This design was run with modified .lib files in place of the original ASAP7 PDK's. Gate delays, capacitances and power were changed (see the excerpt below), so these are not the results of the original ASAP7. The PDK's .lef, .gds and wire RC files are unchanged.

==> src/rtl/leb128_fetch.sv <==
// leb128_fetch: immediate-operand fetch stage between the instruction ROM and
// execute. On a request it reads one ROM window at a byte address, then
// decodes one WebAssembly LEB128 immediate (signed/unsigned, 32/64-bit) at one
// byte per cycle. The result goes out over a valid/ready handshake.
//
// Ports:
//   clk, reset            clock (rising edge), async active-low reset
//   req_valid/req_ready   request handshake; req_ready is high only in IDLE
//   req_addr              byte address of the first LEB128 byte
//   req_signed, req_wide  signed LEB128 / 64-bit operand
//   mem_addr, mem_extra   ROM address and window-size field (always full window)
//   mem_data, mem_error   ROM window (first byte in the MSBs) and bounds error
//   rsp_valid/rsp_ready   response handshake
//   rsp_value/len/error   value (extended to 64), bytes consumed, error code
module leb128_fetch #(
  parameter int MEM_DEPTH = 4,
  parameter int MEM_EXTRA = 4,
  localparam int W = (2 ** MEM_EXTRA) * 8
) (
  input  logic                 clk,
  input  logic                 reset,
  input  logic                 req_valid,
  output logic                 req_ready,
  input  logic [MEM_DEPTH:0]   req_addr,
  input  logic                 req_signed,
  input  logic                 req_wide,
  output logic [MEM_DEPTH:0]   mem_addr,
  output logic [MEM_EXTRA-1:0] mem_extra,
  input  logic [W-1:0]         mem_data,
  input  logic                 mem_error,
  output logic                 rsp_valid,
  input  logic                 rsp_ready,
  output logic [63:0]          rsp_value,
  output logic [3:0]           rsp_len,
  output logic [1:0]           rsp_error
);

  typedef enum logic [1:0] {S_IDLE, S_READ, S_DECODE, S_DONE} state_t;

  localparam logic [1:0] E_OK   = 2'd0;
  localparam logic [1:0] E_MEM  = 2'd1;
  localparam logic [1:0] E_UNT  = 2'd2;
  localparam logic [1:0] E_OVF  = 2'd3;

  state_t             state_q, state_d;
  logic [MEM_DEPTH:0] addr_q, addr_d;
  logic               sgn_q, sgn_d, wide_q, wide_d;
  logic [W-1:0]       win_q, win_d;
  logic               merr_q, merr_d;
  logic [3:0]         k_q, k_d;
  logic [63:0]        acc_q, acc_d;
  logic [63:0]        val_q, val_d;
  logic [3:0]         len_q, len_d;
  logic [1:0]         err_q, err_d;

  // Decode datapath for the byte currently at the top of the window.
  logic [7:0]  cur;
  logic [6:0]  pay;
  logic [5:0]  k7;      // 7*k mod 64; k <= 9 so it never wraps
  logic [6:0]  l7;      // 7*(k+1), up to 70
  logic [3:0]  len_nx, limit;
  logic        at_lim, ovf;
  logic [63:0] acc_nx, ext, fin;

  always_comb begin
    cur    = win_q[W-1 -: 8];
    pay    = cur[6:0];
    k7     = {k_q[2:0], 3'b000} - {2'b00, k_q};
    len_nx = k_q + 4'd1;
    l7     = {len_nx, 3'b000} - {3'b000, len_nx};
    limit  = wide_q ? 4'd10 : 4'd5;
    at_lim = (len_nx == limit);
    acc_nx = acc_q | ({57'd0, pay} << k7);

    // Bits of the final byte that would land beyond the operand width.
    unique case ({sgn_q, wide_q})
      2'b00:   ovf = (pay[6:4] != 3'd0);
      2'b10:   ovf = (pay[6:3] != 4'h0) && (pay[6:3] != 4'hF);
      2'b01:   ovf = (pay[6:1] != 6'd0);
      default: ovf = (pay != 7'h00) && (pay != 7'h7F);
    endcase

    // Signed fill only while the payload bits have not already reached bit 63.
    ext = acc_nx;
    if (sgn_q && pay[6] && !l7[6])
      ext = acc_nx | ({64{1'b1}} << l7[5:0]);
    fin = wide_q ? ext
                 : (sgn_q ? {{32{ext[31]}}, ext[31:0]} : {32'd0, ext[31:0]});
  end

  always_comb begin
    state_d = state_q;
    addr_d  = addr_q;
    sgn_d   = sgn_q;
    wide_d  = wide_q;
    win_d   = win_q;
    merr_d  = merr_q;
    k_d     = k_q;
    acc_d   = acc_q;
    val_d   = val_q;
    len_d   = len_q;
    err_d   = err_q;
    unique case (state_q)
      S_IDLE: begin
        if (req_valid) begin
          addr_d  = req_addr;
          sgn_d   = req_signed;
          wide_d  = req_wide;
          state_d = S_READ;
        end
      end
      S_READ: begin
        win_d   = mem_data;
        merr_d  = mem_error;
        k_d     = 4'd0;
        acc_d   = 64'd0;
        state_d = S_DECODE;
      end
      S_DECODE: begin
        if (merr_q) begin
          // A bounds error from the ROM is final; no bytes are examined.
          val_d   = 64'd0;
          len_d   = 4'd0;
          err_d   = E_MEM;
          state_d = S_DONE;
        end else if (!cur[7]) begin
          len_d   = len_nx;
          state_d = S_DONE;
          if (at_lim && ovf) begin
            val_d = 64'd0;
            err_d = E_OVF;
          end else begin
            val_d = fin;
            err_d = E_OK;
          end
        end else if (at_lim) begin
          val_d   = 64'd0;
          len_d   = len_nx;
          err_d   = E_UNT;
          state_d = S_DONE;
        end else begin
          acc_d = acc_nx;
          k_d   = len_nx;
          win_d = win_q << 8;
        end
      end
      default: begin
        if (rsp_ready) state_d = S_IDLE;
      end
    endcase
  end

  always_ff @(posedge clk or negedge reset) begin
    if (!reset) begin
      state_q <= S_IDLE;
      addr_q  <= '0;
      sgn_q   <= 1'b0;
      wide_q  <= 1'b0;
      win_q   <= '0;
      merr_q  <= 1'b0;
      k_q     <= 4'd0;
      acc_q   <= 64'd0;
      val_q   <= 64'd0;
      len_q   <= 4'd0;
      err_q   <= 2'd0;
    end else begin
      state_q <= state_d;
      addr_q  <= addr_d;
      sgn_q   <= sgn_d;
      wide_q  <= wide_d;
      win_q   <= win_d;
      merr_q  <= merr_d;
      k_q     <= k_d;
      acc_q   <= acc_d;
      val_q   <= val_d;
      len_q   <= len_d;
      err_q   <= err_d;
    end
  end

  assign req_ready = (state_q == S_IDLE);
  assign rsp_valid = (state_q == S_DONE);
  assign mem_addr  = addr_q;
  assign mem_extra = '1;
  assign rsp_value = val_q;
  assign rsp_len   = len_q;
  assign rsp_error = err_q;

endmodule

==> config.mk <==
export PLATFORM = asap7
export DESIGN_NAME = leb128_fetch
export DESIGN_NICKNAME = d
export VERILOG_FILES = /design/src/rtl/leb128_fetch.sv
export SDC_FILE = /design/constraint.sdc
export NUM_CORES = 1
export LEC_CHECK = 0
export BUFFER_PORTS_ARGS = -buffer_cell BUFx2_ASAP7_75t_R
export CAP_MARGIN = 25
export CORE_MARGIN = 1
export CORE_UTILIZATION = 40
export CORNER = TC
export CTS_BUF_LIST = BUFx4_ASAP7_75t_R
export DETAILED_ROUTE_END_ITERATION = 6
export PLACE_DENSITY = 0.6
export SLEW_MARGIN = 20
export SYNTH_ARGS = -nofsm -noshare
export SYNTH_HDL_FRONTEND = slang
export SYNTH_SLANG_ARGS = --single-unit
export TC_NLDM_LIB_FILES = /design/modified/asap7sc7p5t_AO_RVT_TT_nldm_211120.lib /design/modified/asap7sc7p5t_INVBUF_RVT_TT_nldm_220122.lib /design/modified/asap7sc7p5t_OA_RVT_TT_nldm_211120.lib /design/modified/asap7sc7p5t_SIMPLE_RVT_TT_nldm_211120.lib /design/modified/asap7sc7p5t_SEQ_RVT_TT_nldm_220123.lib
==> constraint.sdc <==
# times in ps, capacitances in fF
create_clock -name clk -period 695 [get_ports clk]
set_clock_uncertainty 15 [all_clocks]
set_input_delay 69.5 -clock clk [delete_from_list [all_inputs] [get_ports clk]]
set_output_delay 69.5 -clock clk [all_outputs]
set_load 2 [all_outputs]
==> asap7_excerpts/config.mk <==
# From asap7/config.mk (excerpt)
# The design's config.mk overrides what is set with ?=.
export DONT_USE_CELLS          = *x1p*_ASAP7* *xp*_ASAP7*
export DONT_USE_CELLS          += SDF* ICG*
export PLACE_DENSITY ?= 0.60
export MIN_ROUTING_LAYER       ?= M2
export MIN_CLK_ROUTING_LAYER   ?= M4
export MAX_ROUTING_LAYER       ?= M7
==> asap7_excerpts/tech.lef <==
# From asap7/lef/asap7_tech_1x_201209.lef (excerpt)
LAYER M2
  TYPE ROUTING ;
  DIRECTION HORIZONTAL ;
  WIDTH 0.018 ;
  PITCH 0.045 0.036 ;
END M2
LAYER M3
  TYPE ROUTING ;
  DIRECTION VERTICAL ;
  PITCH 0.036 ;
  WIDTH 0.018 ;
END M3
LAYER M4
  TYPE ROUTING ;
  DIRECTION HORIZONTAL ;
  PITCH 0.048 ;
  WIDTH 0.024 ;
END M4
LAYER M5
  TYPE ROUTING ;
  DIRECTION VERTICAL ;
  PITCH 0.048 ;
  WIDTH 0.024 ;
END M5
LAYER M6
  TYPE ROUTING ;
  DIRECTION HORIZONTAL ;
  PITCH 0.064 ;
  WIDTH 0.032 ;
END M6
LAYER M7
  TYPE ROUTING ;
  DIRECTION VERTICAL ;
  PITCH 0.064 ;
  WIDTH 0.032 ;
  TYPE ROUTING ;
  DIRECTION VERTICAL ;
END M7
# From asap7/lef/asap7sc7p5t_28_R_1x_220121a.lef (excerpt)
SITE asap7sc7p5t
  CLASS CORE ;
  SIZE 0.054 BY 0.270 ;
END asap7sc7p5t
==> asap7_excerpts/setRC.tcl <==
# From asap7/setRC.tcl (excerpt)
# kohm/um and fF/um, for estimates until the routed wires are extracted.
set_layer_rc -layer M2 -resistance 4.62311E-02 -capacitance 1.84542E-01
set_layer_rc -layer M3 -resistance 3.63251E-02 -capacitance 1.53955E-01
set_layer_rc -layer M4 -resistance 2.03083E-02 -capacitance 1.89434E-01
set_layer_rc -layer M5 -resistance 1.93005E-02 -capacitance 1.71593E-01
set_layer_rc -layer M6 -resistance 1.18619E-02 -capacitance 1.76146E-01
set_layer_rc -layer M7 -resistance 1.25311E-02 -capacitance 1.47030E-01
set_wire_rc -signal -resistance 3.23151E-02 -capacitance 1.73323E-01
set_wire_rc -clock -resistance 5.13971E-02 -capacitance 1.44549E-01
==> asap7_excerpts/modified/cells.lib <==
/* Modified .lib (not the original ASAP7 values) */
/* An excerpt, not the whole library; the values are the modified ones that the flow read. Cells:
   for some kinds of gate, the type with the most instances after synthesis of run 1. It also covers
   part of the worst setup path after layout of run 1. Delay tables are given for some arcs of that
   path, cut to the rows and columns near its slews and loads. Where several tables fit an arc's
   edges, the slowest sets its delay; tables that set no delay on this path are left out. The other
   tables are samples, cut to their first index points. All files have the units and conditions of
   the first. Other cells, attributes and tables are omitted. */
/* /design/modified/asap7sc7p5t_AO_RVT_TT_nldm_211120.lib (modified) */
library (asap7sc7p5t_AO_RVT_TT_nldm_211120) {
  delay_model : table_lookup;
  capacitive_load_unit (1,ff);
  leakage_power_unit : "1pW";
  time_unit : "1ps";
  voltage_unit : "1V";
  input_threshold_pct_fall : 50;
  input_threshold_pct_rise : 50;
  nom_voltage : 0.7;
  output_threshold_pct_fall : 50;
  output_threshold_pct_rise : 50;
  slew_lower_threshold_pct_fall : 10;
  slew_lower_threshold_pct_rise : 10;
  slew_upper_threshold_pct_fall : 90;
  slew_upper_threshold_pct_rise : 90;
  lu_table_template (delay_template_7x7_x1) {
    variable_1 : input_net_transition;
    variable_2 : total_output_net_capacitance;
  }
  power_lut_template (power_template_7x7_x1) {
    variable_1 : input_transition_time;
    variable_2 : total_output_net_capacitance;
  }
  cell (AO21x1_ASAP7_75t_R) {
    area : 0.08748;
    pin (Y) {
      direction : output;
      function : "(A1 * A2) + (B)";
      timing () {
        related_pin : "A1";
        timing_sense : positive_unate;
        timing_type : combinational;
        cell_fall (delay_template_7x7_x1) {
          index_1 ("20, 40");
          index_2 ("1.44, 2.88");
          values ( \
            "36.7926, 43.857", \
            "44.2906, 51.4509" \
          );
        }
      }
    }
    pin (A1) {
      direction : input;
      capacitance : 0.561585;
      rise_capacitance : 0.561585;
      fall_capacitance : 0.552954;
    }
    pin (A2) {
      direction : input;
      capacitance : 0.57572;
      rise_capacitance : 0.57572;
      fall_capacitance : 0.575306;
    }
    pin (B) {
      direction : input;
      capacitance : 0.576444;
      rise_capacitance : 0.570155;
      fall_capacitance : 0.576444;
    }
  }
  cell (AO221x1_ASAP7_75t_R) {
    area : 0.1458;
    leakage_power () {
      value : 121.873;
    }
    pin (Y) {
      direction : output;
      function : "(A1 * A2) + (B1 * B2) + (C)";
      internal_power () {
        related_pin : "C";
        when : "(!A1 * !A2 * !B1 * !B2)";
        rise_power (power_template_7x7_x1) {
          index_1 ("5, 10, 20");
          index_2 ("0.72, 1.44, 2.88");
          values ( \
            "0.12279, 0.127727, 0.132363", \
            "0.11984, 0.124565, 0.129527", \
            "0.114102, 0.117457, 0.121245" \
          );
        }
      }
    }
    pin (A1) {
      direction : input;
      capacitance : 0.476629;
      rise_capacitance : 0.46957;
      fall_capacitance : 0.476629;
    }
    pin (A2) {
      direction : input;
      capacitance : 0.441982;
      rise_capacitance : 0.439746;
      fall_capacitance : 0.441982;
    }
    pin (B1) {
      direction : input;
      capacitance : 0.523014;
      rise_capacitance : 0.522821;
      fall_capacitance : 0.523014;
    }
    pin (B2) {
      direction : input;
      capacitance : 0.489804;
      rise_capacitance : 0.489804;
      fall_capacitance : 0.484199;
    }
    pin (C) {
      direction : input;
      capacitance : 0.486475;
      rise_capacitance : 0.480005;
      fall_capacitance : 0.486475;
    }
  }
}
/* /design/modified/asap7sc7p5t_INVBUF_RVT_TT_nldm_220122.lib (modified) */
library (asap7sc7p5t_INVBUF_RVT_TT_nldm_211120) {
  lu_table_template (delay_template_7x7_x1) {
    variable_1 : input_net_transition;
    variable_2 : total_output_net_capacitance;
  }
  cell (BUFx16f_ASAP7_75t_R) {
    area : 0.32076;
    pin (Y) {
      direction : output;
      function : "A";
      timing () {
        related_pin : "A";
        timing_sense : positive_unate;
        timing_type : combinational;
        cell_fall (delay_template_7x7_x1) {
          index_1 ("20, 40, 80, 160");
          index_2 ("23.04, 46.08");
          values ( \
            "46.9052, 56.2787", \
            "57.6537, 67.0555", \
            "73.2717, 82.9924", \
            "94.8829, 105.391" \
          );
        }
      }
    }
    pin (A) {
      direction : input;
      capacitance : 2.06085;
      rise_capacitance : 2.06056;
      fall_capacitance : 2.06085;
    }
  }
  cell (BUFx2_ASAP7_75t_R) {
    area : 0.0729;
    leakage_power () {
      value : 117.326;
    }
    pin (Y) {
      direction : output;
      function : "A";
    }
    pin (A) {
      direction : input;
      capacitance : 0.470166;
      rise_capacitance : 0.470166;
      fall_capacitance : 0.470122;
    }
  }
  cell (INVx1_ASAP7_75t_R) {
    area : 0.04374;
    leakage_power () {
      value : 41.4386;
    }
    pin (Y) {
      direction : output;
      function : "!A";
    }
    pin (A) {
      direction : input;
      capacitance : 0.576533;
      rise_capacitance : 0.576533;
      fall_capacitance : 0.576272;
    }
  }
  cell (INVx4_ASAP7_75t_R) {
    area : 0.08748;
    pin (Y) {
      direction : output;
      function : "!A";
      timing () {
        related_pin : "A";
        timing_sense : negative_unate;
        timing_type : combinational;
        cell_fall (delay_template_7x7_x1) {
          index_1 ("40, 80, 160, 320");
          index_2 ("5.76, 11.52");
          values ( \
            "17.405, 24.3913", \
            "23.0462, 32.7445", \
            "30.2569, 43.6063", \
            "39.1896, 57.7266" \
          );
        }
      }
    }
    pin (A) {
      direction : input;
      capacitance : 2.1729;
      rise_capacitance : 2.17257;
      fall_capacitance : 2.1729;
    }
  }
}
/* /design/modified/asap7sc7p5t_OA_RVT_TT_nldm_211120.lib (modified) */
library (asap7sc7p5t_OA_RVT_TT_nldm_211120) {
  lu_table_template (delay_template_7x7_x1) {
    variable_1 : input_net_transition;
    variable_2 : total_output_net_capacitance;
  }
  power_lut_template (power_template_7x7_x1) {
    variable_1 : input_transition_time;
    variable_2 : total_output_net_capacitance;
  }
  cell (OA21x2_ASAP7_75t_R) {
    area : 0.10206;
    leakage_power () {
      value : 184.935;
    }
    pin (Y) {
      direction : output;
      function : "(A1 * B) + (A2 * B)";
      timing () {
        related_pin : "B";
        timing_sense : positive_unate;
        timing_type : combinational;
        when : "(A1 * !A2)";
        cell_fall (delay_template_7x7_x1) {
          index_1 ("10, 20");
          index_2 ("1.44, 2.88, 5.76");
          values ( \
            "15.7165, 18.2238, 22.5521", \
            "18.7383, 21.2456, 25.5908" \
          );
        }
      }
      internal_power () {
        related_pin : "B";
        when : "(!A1 * A2)";
        rise_power (power_template_7x7_x1) {
          index_1 ("5, 10, 20");
          index_2 ("1.44, 2.88, 5.76");
          values ( \
            "0.284909, 0.298677, 0.312646", \
            "0.278835, 0.292188, 0.306514", \
            "0.271971, 0.278153, 0.293712" \
          );
        }
      }
    }
    pin (A1) {
      direction : input;
      capacitance : 0.565778;
      rise_capacitance : 0.558088;
      fall_capacitance : 0.565778;
    }
    pin (A2) {
      direction : input;
      capacitance : 0.596589;
      rise_capacitance : 0.595602;
      fall_capacitance : 0.596589;
    }
    pin (B) {
      direction : input;
      capacitance : 0.584107;
      rise_capacitance : 0.584107;
      fall_capacitance : 0.576413;
    }
  }
}
/* /design/modified/asap7sc7p5t_SIMPLE_RVT_TT_nldm_211120.lib (modified) */
library (asap7sc7p5t_SIMPLE_RVT_TT_nldm_211120) {
  lu_table_template (delay_template_7x7_x1) {
    variable_1 : input_net_transition;
    variable_2 : total_output_net_capacitance;
  }
  cell (AND3x1_ASAP7_75t_R) {
    area : 0.08748;
    leakage_power () {
      value : 87.6612;
    }
    pin (Y) {
      direction : output;
      function : "(A * B * C)";
      timing () {
        related_pin : "B";
        timing_sense : positive_unate;
        timing_type : combinational;
        cell_fall (delay_template_7x7_x1) {
          index_1 ("10, 20, 40, 80");
          index_2 ("0.72, 1.44");
          values ( \
            "24.5401, 28.5515", \
            "29.6374, 33.6578", \
            "37.3, 41.4681", \
            "47.7369, 52.1363" \
          );
        }
      }
    }
    pin (A) {
      direction : input;
      capacitance : 0.613345;
      rise_capacitance : 0.612666;
      fall_capacitance : 0.613345;
    }
    pin (B) {
      direction : input;
      capacitance : 0.575136;
      rise_capacitance : 0.575136;
      fall_capacitance : 0.562745;
    }
    pin (C) {
      direction : input;
      capacitance : 0.574382;
      rise_capacitance : 0.574382;
      fall_capacitance : 0.560848;
    }
  }
  cell (NAND2x1_ASAP7_75t_R) {
    area : 0.08748;
    leakage_power () {
      value : 109.483;
    }
    pin (Y) {
      direction : output;
      function : "(!A) + (!B)";
      timing () {
        related_pin : "A";
        timing_sense : negative_unate;
        timing_type : combinational;
        cell_rise (delay_template_7x7_x1) {
          index_1 ("5, 10");
          index_2 ("0.72, 1.44");
          values ( \
            "12.3487, 15.8761", \
            "14.3901, 18.0333" \
          );
        }
      }
    }
    pin (A) {
      direction : input;
      capacitance : 1.02979;
      rise_capacitance : 1.02979;
      fall_capacitance : 0.99213;
    }
    pin (B) {
      direction : input;
      capacitance : 1.02994;
      rise_capacitance : 1.0284;
      fall_capacitance : 1.02994;
    }
  }
  cell (NOR2x1_ASAP7_75t_R) {
    area : 0.08748;
    leakage_power () {
      value : 54.1614;
    }
    pin (Y) {
      direction : output;
      function : "(!A * !B)";
      timing () {
        related_pin : "A";
        timing_sense : negative_unate;
        timing_type : combinational;
        cell_rise (delay_template_7x7_x1) {
          index_1 ("5, 10");
          index_2 ("0.72, 1.44, 2.88");
          values ( \
            "9.21118, 11.9957, 17.4812", \
            "10.7035, 13.51, 19.024" \
          );
        }
      }
    }
    pin (A) {
      direction : input;
      capacitance : 0.801088;
      rise_capacitance : 0.770994;
      fall_capacitance : 0.801088;
    }
    pin (B) {
      direction : input;
      capacitance : 0.813744;
      rise_capacitance : 0.813744;
      fall_capacitance : 0.811768;
    }
  }
  cell (OR3x1_ASAP7_75t_R) {
    area : 0.08748;
    leakage_power () {
      value : 58.284;
    }
    pin (Y) {
      direction : output;
      function : "(A) + (B) + (C)";
    }
    pin (A) {
      direction : input;
      capacitance : 0.414056;
      rise_capacitance : 0.414056;
      fall_capacitance : 0.412588;
    }
    pin (B) {
      direction : input;
      capacitance : 0.387143;
      rise_capacitance : 0.37922;
      fall_capacitance : 0.387143;
    }
    pin (C) {
      direction : input;
      capacitance : 0.387344;
      rise_capacitance : 0.378681;
      fall_capacitance : 0.387344;
    }
  }
  cell (OR4x1_ASAP7_75t_R) {
    area : 0.10206;
    pin (Y) {
      direction : output;
      function : "(A) + (B) + (C) + (D)";
      timing () {
        related_pin : "D";
        timing_sense : positive_unate;
        timing_type : combinational;
        cell_fall (delay_template_7x7_x1) {
          index_1 ("20, 40, 80");
          index_2 ("1.44, 2.88, 5.76");
          values ( \
            "60.6431, 69.8132, 85.1661", \
            "65.3695, 74.4932, 89.8414", \
            "72.353, 81.8385, 97.4375" \
          );
        }
      }
    }
    pin (A) {
      direction : input;
      capacitance : 0.417322;
      rise_capacitance : 0.417322;
      fall_capacitance : 0.414749;
    }
    pin (B) {
      direction : input;
      capacitance : 0.386298;
      rise_capacitance : 0.378752;
      fall_capacitance : 0.386298;
    }
    pin (C) {
      direction : input;
      capacitance : 0.383444;
      rise_capacitance : 0.37592;
      fall_capacitance : 0.383444;
    }
    pin (D) {
      direction : input;
      capacitance : 0.397062;
      rise_capacitance : 0.388354;
      fall_capacitance : 0.397062;
    }
  }
  cell (TIEHIx1_ASAP7_75t_R) {
    area : 0.04374;
    leakage_power () {
      value : 0.859296;
    }
    pin (H) {
      direction : output;
      function : "1";
    }
  }
  cell (XNOR2x2_ASAP7_75t_R) {
    area : 0.16038;
    leakage_power () {
      value : 167.941;
    }
    pin (Y) {
      direction : output;
      function : "(A * B) + (!A * !B)";
      timing () {
        related_pin : "A";
        timing_sense : positive_unate;
        timing_type : combinational;
        when : "B";
        cell_rise (delay_template_7x7_x1) {
          index_1 ("5, 10");
          index_2 ("1.44, 2.88");
          values ( \
            "29.4942, 34.4718", \
            "31.0493, 36.0262" \
          );
        }
      }
    }
    pin (A) {
      direction : input;
      capacitance : 0.778124;
      rise_capacitance : 0.774714;
      fall_capacitance : 0.778124;
    }
    pin (B) {
      direction : input;
      capacitance : 0.752278;
      rise_capacitance : 0.752278;
      fall_capacitance : 0.668616;
    }
  }
}
/* /design/modified/asap7sc7p5t_SEQ_RVT_TT_nldm_220123.lib (modified) */
library (asap7sc7p5t_SEQ_RVT_TT_nldm_220123) {
  lu_table_template (delay_template_7x7) {
    variable_1 : input_net_transition;
    variable_2 : total_output_net_capacitance;
  }
  power_lut_template (passive_power_template_7x1) {
    variable_1 : input_transition_time;
  }
  cell (DFFASRHQNx1_ASAP7_75t_R) {
    area : 0.37908;
    leakage_power () {
      value : 216.416;
    }
    pin (QN) {
      direction : output;
      function : "IQN";
      timing () {
        related_pin : "CLK";
        timing_sense : non_unate;
        timing_type : rising_edge;
        cell_rise (delay_template_7x7) {
          index_1 ("20, 40");
          index_2 ("5.76, 11.52, 23.04");
          values ( \
            "70.7255, 91.1366, 129.648", \
            "75.4111, 95.802, 134.445" \
          );
        }
      }
    }
    pin (CLK) {
      direction : input;
      capacitance : 0.425867;
      rise_capacitance : 0.425867;
      fall_capacitance : 0.424208;
      internal_power () {
        when : "(!D * !RESETN * !SETN * !QN)";
        rise_power (passive_power_template_7x1) {
          index_1 ("5, 10, 20");
          values ( \
            "0.360469, 0.356546, 0.349958" \
          );
        }
      }
    }
    pin (D) {
      direction : input;
      capacitance : 0.516745;
      rise_capacitance : 0.516745;
      fall_capacitance : 0.514055;
    }
    pin (RESETN) {
      direction : input;
      capacitance : 0.680607;
      rise_capacitance : 0.680607;
      fall_capacitance : 0.678338;
    }
    pin (SETN) {
      direction : input;
      capacitance : 0.993094;
      rise_capacitance : 0.991061;
      fall_capacitance : 0.993094;
    }
    ff (IQN,IQNN) {
      clear : "!SETN";
      clocked_on : "CLK";
      next_state : "!D";
      preset : "!RESETN";
    }
  }
}
Results with the modified .lib:
==> Word level (Yosys, flattened, before mapping) <==
Cells that the tools add are included.
{ "totals": {"ff_bits": 276, "latchBits": 0, "mem_bits_rw": 0, "mem_bits_ro": 0, "in_bits": 140, "output_inout_bits": 81, "wordCells": 86, "memories": 0} }
{ "classes": {"add_sub_neg": 3, "n_mul": 0, "div": 0, "order_cmp": 0, "eq_ne": 14, "n_shift": 2, "n_mux": 34, "bitwise_logic": 2, "n_reduce_logical": 19} }
{ "op_table": {"columns": ["op", "count"], "rows": [
  ["64-bit 2-to-1 mux", 10],
  ["128-bit 2-to-1 mux", 3],
  ["128-bit case mux with 2 select lines", 1],
  ["64-bit OR", 2],
  ["64-bit case mux with 2 select lines", 1],
  ["64-bit by 6-bit << shifter with 64-bit output, first input constant", 1],
  ["7-bit by 6-bit << shifter with 64-bit output", 1],
  ["4-bit 2-to-1 mux", 7],
  ["2-bit 2-to-1 mux", 9],
  ["2-bit != test, second input constant", 4],
  ["4-bit != test, second input constant", 2],
  ["4-bit case mux with 2 select lines", 1],
  ["4-bit nonzero test", 2],
  ["7-bit != test, second input constant", 1],
  ["7-bit nonzero test", 1],
  ["7-bit by 4-bit subtractor with 7-bit output", 1],
  ["2-bit equality test, second input constant", 3],
  ["2-bit case mux with 3 select lines", 1],
  ["2-bit AND reduction", 3],
  ["6-bit nonzero test", 1],
  ["6-bit by 4-bit subtractor with 6-bit output", 1],
  ["1-bit logical AND", 5],
  ["4-bit by 1-bit adder with 4-bit output, second input constant", 1],
  ["2-bit by 1-bit equality test with 1-bit output, second input constant", 2],
  ["9 further kinds", 10]
]} }

==> Depth between registers and ports, before layout <==
Gate-level depths: netlist of run 1.
{ "logic_depth": {"depth_word": 10, "mapped_depth": 11, "ltp_nobuf": 7} }

==> Worst setup path after synthesis of run 1 <==
Ideal clock, no wire load.
{ "synth_timing": {"kind": "flip-flop to flip-flop", "from": "reg win_q[126]", "to": "reg val_q[37] (netlist: rsp_value[37])", "setup_time_ps": 23.4, "arrival_time_ps": 422.9, "required_time_ps": 656.6, "setup_slack_ps": 233.7, "path_stages_with_launch": 11, "path_buffers": 4, "period_less_slack_ps": 461.3, "path_cell_list": "DFFASRHQNx1 -> OR2x2 -> BUFx2 -> OR4x1 -> AOI21x1 -> OR3x1 -> BUFx3 -> NAND2x2 -> BUFx4f -> BUFx6f -> OAI22x1"} }
{ "synth_via": {"elab_chain_cells": 9, "elab_cells_between_ends": 21, "cone_classes": "2 x eq/ne; 1 x shift; 7 x mux; 2 x bitwise; 9 x reduce/logical"} }
{ "synth_rtl": {"columns": ["element", "line_no", "rtl"], "rows": [
  ["from (decl)", "48", "logic [W-1:0] win_q, win_d;"],
  ["from (signal assigned)", "171", "win_q <= win_d;"],
  ["7-bit by 6-bit << shifter with 64-bit output", "73", "acc_nx = acc_q | ({57'd0, pay} << k7);"],
  ["64-bit OR", "73", null],
  ["64-bit OR", "86", "ext = acc_nx | ({64{1'b1}} << l7[5:0]);"],
  ["64-bit 2-to-1 mux", "85", "if (sgn_q && pay[6] && !l7[6])"],
  ["64-bit 2-to-1 mux", "88", ": (sgn_q ? {{32{ext[31]}}, ext[31:0]} : {32'd0, ext[31:0]});"],
  ["64-bit 2-to-1 mux", "87", "fin = wide_q ? ext"],
  ["64-bit 2-to-1 mux *", "129", "if (at_lim && ovf) begin"],
  ["64-bit 2-to-1 mux *", "126", "end else if (!cur[7]) begin"],
  ["64-bit 2-to-1 mux *", "120", "if (merr_q) begin"],
  ["to (signal assigned)", "175", "val_q <= val_d;"],
  ["to (decl)", "52", "logic [63:0] val_q, val_d;"]
]} }
Every way passes the cells marked *; elsewhere a longest branch is shown, timed or not.
A chain may end at the register's enable or synchronous reset.

==> Final worst setup path of run 1 <==
{ "layout_timing": {"from": "reg k_q[2]", "to": "reg win_q[121]"} }
{ "layout_via": {"elab_chain_cells": 4} }
{ "layout_rtl": {"columns": ["element", "line_no", "rtl"], "rows": [
  ["from (decl)", "50", "logic [3:0] k_q, k_d;"],
  ["from (signal assigned)", "173", "k_q <= k_d;"],
  ["4-bit by 1-bit adder with 4-bit output", "69", "len_nx = k_q + 4'd1;"],
  ["4-bit equality test", "72", "at_lim = (len_nx == limit);"],
  ["2-bit != test (no source line)", null, null],
  ["4-bit AND reduction (no source line)", null, null]
]} }
No other way between the ends.

==> Cells and area after synthesis of run 1, for the excerpt's cell types <==
{ "synth_cells_by_type": {"columns": ["cell", "count", "area_um2"], "rows": [
  ["DFFASRHQNx1", 276, 104.626],
  ["INVx1", 219, 9.579],
  ["OA21x2", 189, 19.289],
  ["AO221x1", 135, 19.683],
  ["BUFx2", 90, 6.561],
  ["AO21x1", 78, 6.823],
  ["NOR2x1", 47, 4.112],
  ["AND3x1", 30, 2.624],
  ["OR3x1", 22, 1.925],
  ["NAND2x1", 21, 1.837],
  ["OR4x1", 14, 1.429],
  ["XNOR2x2", 3, 0.481],
  ["INVx4", 1, 0.087],
  ["TIEHIx1", 1, 0.044],
  ["other types (26)", 250, 29.554],
  ["all cells", 1376, 208.654]
]} }

==> Worst setup path after layout of run 1, arc by arc <==
Loads are pin plus wire capacitance. Wire resistance can move a delay away from a plain table lookup.
{ "layout_path_start": {"kind": "flip-flop to flip-flop", "launch_clock_arrival_ps": 173.6} }
{ "layout_path_arcs": {"columns": ["cell", "pins", "edges", "input_wire_delay_ps", "input_slew_ps", "load_cap_fF", "cell_delay_ps", "t_out_ps"], "rows": [
  ["DFFASRHQNx1", "CLK->QN", "rise->rise", 0.0, 27.1, 14.76, 103.2, 276.8],
  ["INVx4", "A->Y", "rise->fall", 0.7, 121.3, 6.88, 28.7, 306.2],
  ["OR4x1", "D->Y", "fall->fall", 0.5, 36.5, 1.83, 67.0, 373.7],
  ["AO21x1", "A1->Y", "fall->fall", 0.2, 33.2, 1.99, 44.3, 418.1],
  ["AND3x1", "B->Y", "fall->fall", 0.2, 25.9, 1.08, 33.9, 452.3],
  ["BUFx6f", "A->Y", "fall->fall", 0.0, 16.5, 16.35, 42.0, 494.3],
  ["BUFx16f", "A->Y", "fall->fall", 7.2, 46.8, 33.80, 56.6, 558.1],
  ["BUFx16f", "A->Y", "fall->fall", 21.8, 79.2, 37.38, 72.5, 652.4],
  ["AO221x1", "B1->Y", "fall->fall", 17.2, 72.0, 0.77, 57.8, 727.5],
  ["BUFx2", "A->Y", "fall->fall", 0.1, 20.0, 1.03, 36.5, 764.1],
  ["OA21x2", "B->Y", "fall->fall", 0.1, 13.2, 0.67, 15.3, 779.5]
]} }
{ "layout_path_end": {"arrival_time_ps": 779.6, "required_time_ps": 839.7, "setup_slack_ps": 60.1} }

Results with the modified .lib:
==> results.yml, run 1 <==
yosys:
  synth_area_leaders: "DFFASRHQNx1 (50%), AO221x1 (9.4%), OA21x2 (9.2%), INVx1 (4.6%), AO21x1 (3.3%)"
  synthCells: 1376
  synth_common_cells: "DFFASRHQNx1 (276), INVx1 (219), OA21x2 (189)"
  synth-main-ff-cell: "DFFASRHQNx1"
  ys_seq_elements: 276
  synth.distinct_cells: 40
  syn-mean-instance-area_um2: 0.152
  ys_seq_area_share_pct: 50.1
  synth_top_cell_by_area: "DFFASRHQNx1"
  yosysTopAreaCellShare_pct: 50.1
  ys_warn_count: 1
  postSynth.asyncResetShare_pct: 100
  synth_area_um2: 209
  yosysMostFrequentCell: "DFFASRHQNx1"
placement:
  dp_slack_ps: 139
  placedCellCount: 1934
  portBuffers: 216
  dpl_cell_area_um2: 234
  post-dp-hpwl_um: 3600
  place_congestion: 0.584
outcome:
  outcome: "complete, no violations"
route:
  totalWireLength_um: 5510
  drt_iter0_markers: 520
  ant_nets: 0
  m4_length_um: 664
  viasPerCell: 7.08
  wl_m2_um: 1840
  m3RoutedLength_um: 2820
  wire_per_inst_um: 2.24
  post-route-drc-count: 0
  vias: 17400
  drtPass1Iterations: 5
timing:
  drv_slew: 0
  fmax_mhz: 1570
  rsz0062_at_grt: "no"
  relSlewSlack_pct: 25.0
  final_hold_viol_count: 0
  worst_slack_ps: 60.1
  period_share_pct: 91.4
  setup_viol: 0
  setup_tns_ps: 0
  layout_min_cycle_time_ps: 635
  worst_slew_pin_slew_ps: 240
power_and_ir_drop:
  power_density_nw_per_um2: 12600
  total_power_mw: 3.48
  p_leak_nw: 173
  ir_worst_vdd_mv: 3.73
worst_setup_path:
  r2r_start: "k_q[2]$_DFFE_PN0P_"
  cp-endpoint: "win_q[121]$_DFFE_PN0P_"
  worst-r2r-cell-count: 10
  max_stage_delay_ps: 103
  arrival_ps: 780
  r2r_end: "win_q[121]$_DFFE_PN0P_"
  r2r_slack_ps: 60
  cp_slowest_cell: "DFFASRHQNx1"
  critPathKind: "register to register"
  crit_path_frequent_cell: "BUFx16f"
  cp-end-kind: "register"
  path_cells: "INVx4, OR4x1, AO21x1, AND3x1, BUFx6f, BUFx16f, BUFx16f, AO221x1, BUFx2, OA21x2"
  cp_max_fo: 54
  cp.required_ps: 840
  critPathLaunch: "k_q[2]$_DFFE_PN0P_"
  critPathLaunchType: "register"
clock_tree:
  cts_buffers: 53
  clock_latency_ps: 174
  post-cts-setup-buffer-count: 0
  cts_hold_buf: 406
  cts_buffer_depth: 3
  cts_tree: "done"
  cts_max_level: 2
  clkSlewWorstSetupHoldPaths_ps: 28
  cts.sink_count: 276
  cts_root_buf: "BUFx4"
floorplan:
  core-area_um2: 517
  dieArea_um2: 617
  die_y_um: 24.8
  die_w_um: 24.8
  initial_core_util_pct: 40.4
  io_pins: 221
  std_cell_rows: 84
global_route:
  grt_max_degree: 124
  grt_pass1_wl_um: 8460
  grt_pass1_vias: 15900
  grtUsageTotal_pct: 10.6
  grt_overflow: 0
finish:
  nets: 2402
  syn_to_final_growth_pct: 32.3
  drive_gt1_share_pct: 45.8
  diodes: 0
  final_area_um2: 276
  num-fill-cells: 2640
  fin_cells: 2462
hold_path:
  hold_class: "primary input to register"
job:
  max_cap_violations: 0
==> cells by family (layout without fill, tap and decap cells) <==
logic type             after synthesis  in the layout  share of synthesized area [%]
AO/OA/AOI/OAI                      560            560                           31.6
other                                1            280                         0.0210
flip-flops                         276            276                           50.1
buffers and inverters              347            986                           9.61
XOR/XNOR                             5              5                          0.384
AND/OR/NAND/NOR                    187            187                           8.21
==> where the power goes <==
part           leakage (nW)  internal [mW]  switching [mW]  total [mW]
clock network          8.12          0.315           0.169       0.483
logic                   131           1.19           0.797        1.99
registers              33.9          0.916          0.0925        1.01
==> worst min path at each step <==
stage / slack, ps / from / endpoint / cells after the start
2_1_floorplan: 30 / acc_q[40]$_DFFE_PN0P_ / acc_q[40]$_DFFE_PN0P_ / 1
3_3_place_gp: 31 / acc_q[32]$_DFFE_PN0P_ / acc_q[32]$_DFFE_PN0P_ / 1
3_5_place_dp: 31 / acc_q[29]$_DFFE_PN0P_ / acc_q[29]$_DFFE_PN0P_ / 1
4_1_cts: -63 / mem_data[116] / win_q[116]$_DFFE_PN0P_ / 3
5_1_grt: 0.8 / req_valid / state_q[0]$_DFFE_PN0P_ / 5
6_report: 16 / req_valid / state_q[0]$_DFFE_PN0P_ / 5
==> layout by cell type (no fill, tap or decap), types with 36 or more instances in the layout <==
cell,instances
AO21x1,77
AO221x1,135
BUFx2,649
BUFx4,73
DFFASRHQNx1,276
INVx1,219
NOR2x1,47
OA21x2,189
OAI22x1,36
TIEHIx1,280
==> sequential cells by signal, summed over array words and instances, names as in the netlist <==
name,count
rsp_len,4
rsp_error,2
acc_q,64
merr_q,1
state_q,2
rsp_value,64
k_q,4
sgn_q,1
win_q,128
mem_addr,5
wide_q,1
==> cell type report <==
cell class | instances | area, µm² | area share (%)
clock buffers | 73 | 7.45 | 2.70
clock inverters | 14 | 0.846 | 0.306
inverters | 220 | 9.67 | 3.50
multi-input cells | 752 | 84.0 | 30.4
flip-flops and latches | 276 | 105 | 37.9
well taps | 168 | 4.90 | 1.77
tie cells | 280 | 12.2 | 4.44
repair buffers | 679 | 52.4 | 19.0
==> layer usage <==
layer  up-vias  track usage, %  part of all wire (%)
M1        6347               -                     -
M2        9531            23.7                    33
M3        1344            22.5                    51
M4         209            3.20                    12
M5           0            2.49                   3.4
M6           0               0                     0
M7           -               0                     0
==> worst max-delay path: cells and delay by family, from the launching register on <==
family                 cells  cell delay, ps
AO/OA/AOI/OAI              3             118
buffers and inverters      5             236
flip-flops                 1             103
AND/OR/NAND/NOR            2             101
==> through the flow <==
stage | hold slack (ps) | utilization [%]
after floorplan | 29.7 | -
after global placement | 30.9 | 45.2
after detailed placement | 31.4 | 45.3
after CTS | -63.4 | 52.7
after global routing | 0.825 | 53.4
final | 15.8 | 53.4
Power figures use the tool's default switching activity.
==> inputs of run 2 (changes only) <==
CORE_UTILIZATION = 45   (was 40)
PLACE_DENSITY = 0.65   (was 0.6)
Results with the modified .lib:
==> run 2 against run 1 <==
  * Global-route usage rose by 0.73 points
  * Final area fell by 0.74%
  * Combinational power fell by 3%
  * Die area fell by 10%
  * Register-to-register slack improved by 37 ps
  * Via count rose by 0.17%
  * Worst setup slack improved by 37 ps
  * Sequential share of layout area rose by 0.28 points
  * Critical path depth fell by 2
  * Non-clock buffer count fell by 4
  * Largest cell class unchanged
  * Largest power group unchanged
==> results.yml, run 2 (synthesized netlist as in run 1, its figures left out) <==
worst_setup_path:
  critPathLaunch: "k_q[0]$_DFFE_PN0P_"
  r2r_end: "rsp_value[53]$_DFFE_PN0P_"
  crit_path_frequent_cell: "NAND2x1"
  path_cells: "BUFx3, NOR3x1, NAND2x1, AO21x1, NAND2x1, OAI21x1, NOR2x2, AO221x2"
  r2r_start: "k_q[0]$_DFFE_PN0P_"
  cp.required_ps: 839
  cp_max_fo: 21
  cp-end-kind: "register"
  arrival_ps: 741
  worst-r2r-cell-count: 8
  cp_slowest_cell: "DFFASRHQNx1"
  cpLargestDelayFamily: "compound AO/OA/AOI/OAI gates"
  critPathKind: "register to register"
  cp-endpoint: "rsp_value[53]$_DFFE_PN0P_"
  critPathLaunchType: "register"
  max_stage_delay_ps: 105
  crit_buf_inv: 1
  cp_num_cells: 8
  r2r_slack_ps: 97
finish:
  num-fill-cells: 2330
  regArea_um2: 105
  syn_to_final_growth_pct: 31.3
  mostFrequentLayoutCells: "BUFx2 (649), TIEHIx1 (280), DFFASRHQNx1 (276)"
  nets: 2397
  diodes: 0
  final_area_um2: 274
  multiInputGateArea_um2: 84.0
  drive_gt1_share_pct: 45.7
  largest_reg_flops: 128
  max_flop_register: "win_q"
  layout_commonest_cell: "BUFx2"
job:
  max_cap_violations: 0
floorplan:
  std_cell_rows: 79
  io_pins: 221
  initial_core_util_pct: 45.5
  die_y_um: 23.5
  dieArea_um2: 554
  die_w_um: 23.5
  core-area_um2: 458
timing:
  final_hold_viol_count: 0
  relSlewSlack_pct: 20.7
  fmax_mhz: 1670
  worst_slack_ps: 97.4
  layout_min_cycle_time_ps: 598
  setup_viol: 0
  rsz0062_at_grt: "no"
  period_share_pct: 86.0
  drv_slew: 0
  setup_tns_ps: 0
  whs_ps: 12.7
  worst_slew_pin_slew_ps: 254
global_route:
  grt_pass1_vias: 16000
  grt_overflow: 0
  grtUsageTotal_pct: 11.4
  grt_max_degree: 121
  grt_pass1_wl_um: 8270
route:
  totalWireLength_um: 5360
  wire_per_inst_um: 2.19
  vias: 17500
  drtPass1Iterations: 6
  drt_iter0_markers: 692
  post-route-drc-count: 0
  viasPerCell: 7.14
  ant_nets: 0
placement:
  post-dp-hpwl_um: 3490
  dp_slack_ps: 128
  dpl_cell_area_um2: 234
  place_congestion: 0.601
  portBuffers: 216
outcome:
  outcome: "complete, no violations"
clock_tree:
  clkSlewWorstSetupHoldPaths_ps: 29
  cts_root_buf: "BUFx4"
  cts.sink_count: 276
  cts_buffer_depth: 3
  cts_tree: "done"
  cts_max_level: 2
  cts_buffers: 52
  clock_latency_ps: 171
hold_path:
  hold_class: "primary input to register"
power_and_ir_drop:
  p_leak_nw: 170
  power_density_nw_per_um2: 12500
  ir_worst_vdd_mv: 3.80
  total_power_mw: 3.43
[run 2: cell types whose count changed in the layout (fill, tap and decap cells not counted)]
cell     delta
INVx2       -2
BUFx3       +2
BUFx12f     -1
BUFx4       +3
INVx3       -2
BUFx6f      +2
BUFx16f     -5
BUFx12      -1
BUFx8       -1
[run 2: area by class of cell]
cell class	count	area share, %
clock inverters	10	0.213
multi-input cells	752	30.6
clock buffers	76	2.83
repair buffers	675	18.5
flip-flops and latches	276	38.2
inverters	220	3.53
well taps	158	1.68
tie cells	280	4.47
[run 2: repair_timing]
| item | 4_1_cts | 5_1_grt |
|---|---|---|
| setup buffers | 0 | 0 |
| hold buffers | 403 | 32 |
| hold endpoints to repair | 199 | 22 |
[run 2: worst register-to-register path: cells and delay by family, from the launching register on]
family,cells,stage delay [ps]
flip-flops,1,105
buffers and inverters,1,90
AO/OA/AOI/OAI,3,205
AND/OR/NAND/NOR,4,172
[run 2: where the power goes]
part	internal (mW)	total, mW	switching [mW]
Sequential	0.915	1.01	0.0942
Clock	0.324	0.488	0.164
Combinational	1.14	1.93	0.790
[run 2: per-stage QoR]
step                util [%]  std cells
finish                  59.8       2447
global placement        51.0       1925
floorplan                  -       1655
CTS                     59.2       2414
detailed placement      51.0       1925
global route            59.8       2447
[run 2: worst min path at each step]
stage / start / endpoint / slack (ps) / cells past startpoint
floorplan: acc_q[40]$_DFFE_PN0P_ / acc_q[40]$_DFFE_PN0P_ / 30 / 1
finish: req_addr[2] / mem_addr[2]$_DFFE_PN0P_ / 13 / 5
detailed placement: acc_q[45]$_DFFE_PN0P_ / acc_q[45]$_DFFE_PN0P_ / 32 / 1
global route: req_addr[2] / mem_addr[2]$_DFFE_PN0P_ / 0.06 / 5
global placement: acc_q[13]$_DFFE_PN0P_ / acc_q[13]$_DFFE_PN0P_ / 31 / 1
CTS: mem_data[106] / win_q[106]$_DFFE_PN0P_ / -60 / 3
[run 2: layer usage]
metal	part of all wire [%]	global-route usage (%)	wire length, µm	vias to the layer above
M7	0	0	0	-
M6	0.037	0	2	0
M5	3.5	2.85	190	2
M4	12	3.29	622	216
M3	52	24.1	2780	1365
M2	33	25.3	1760	9540
M1	-	-	-	6337
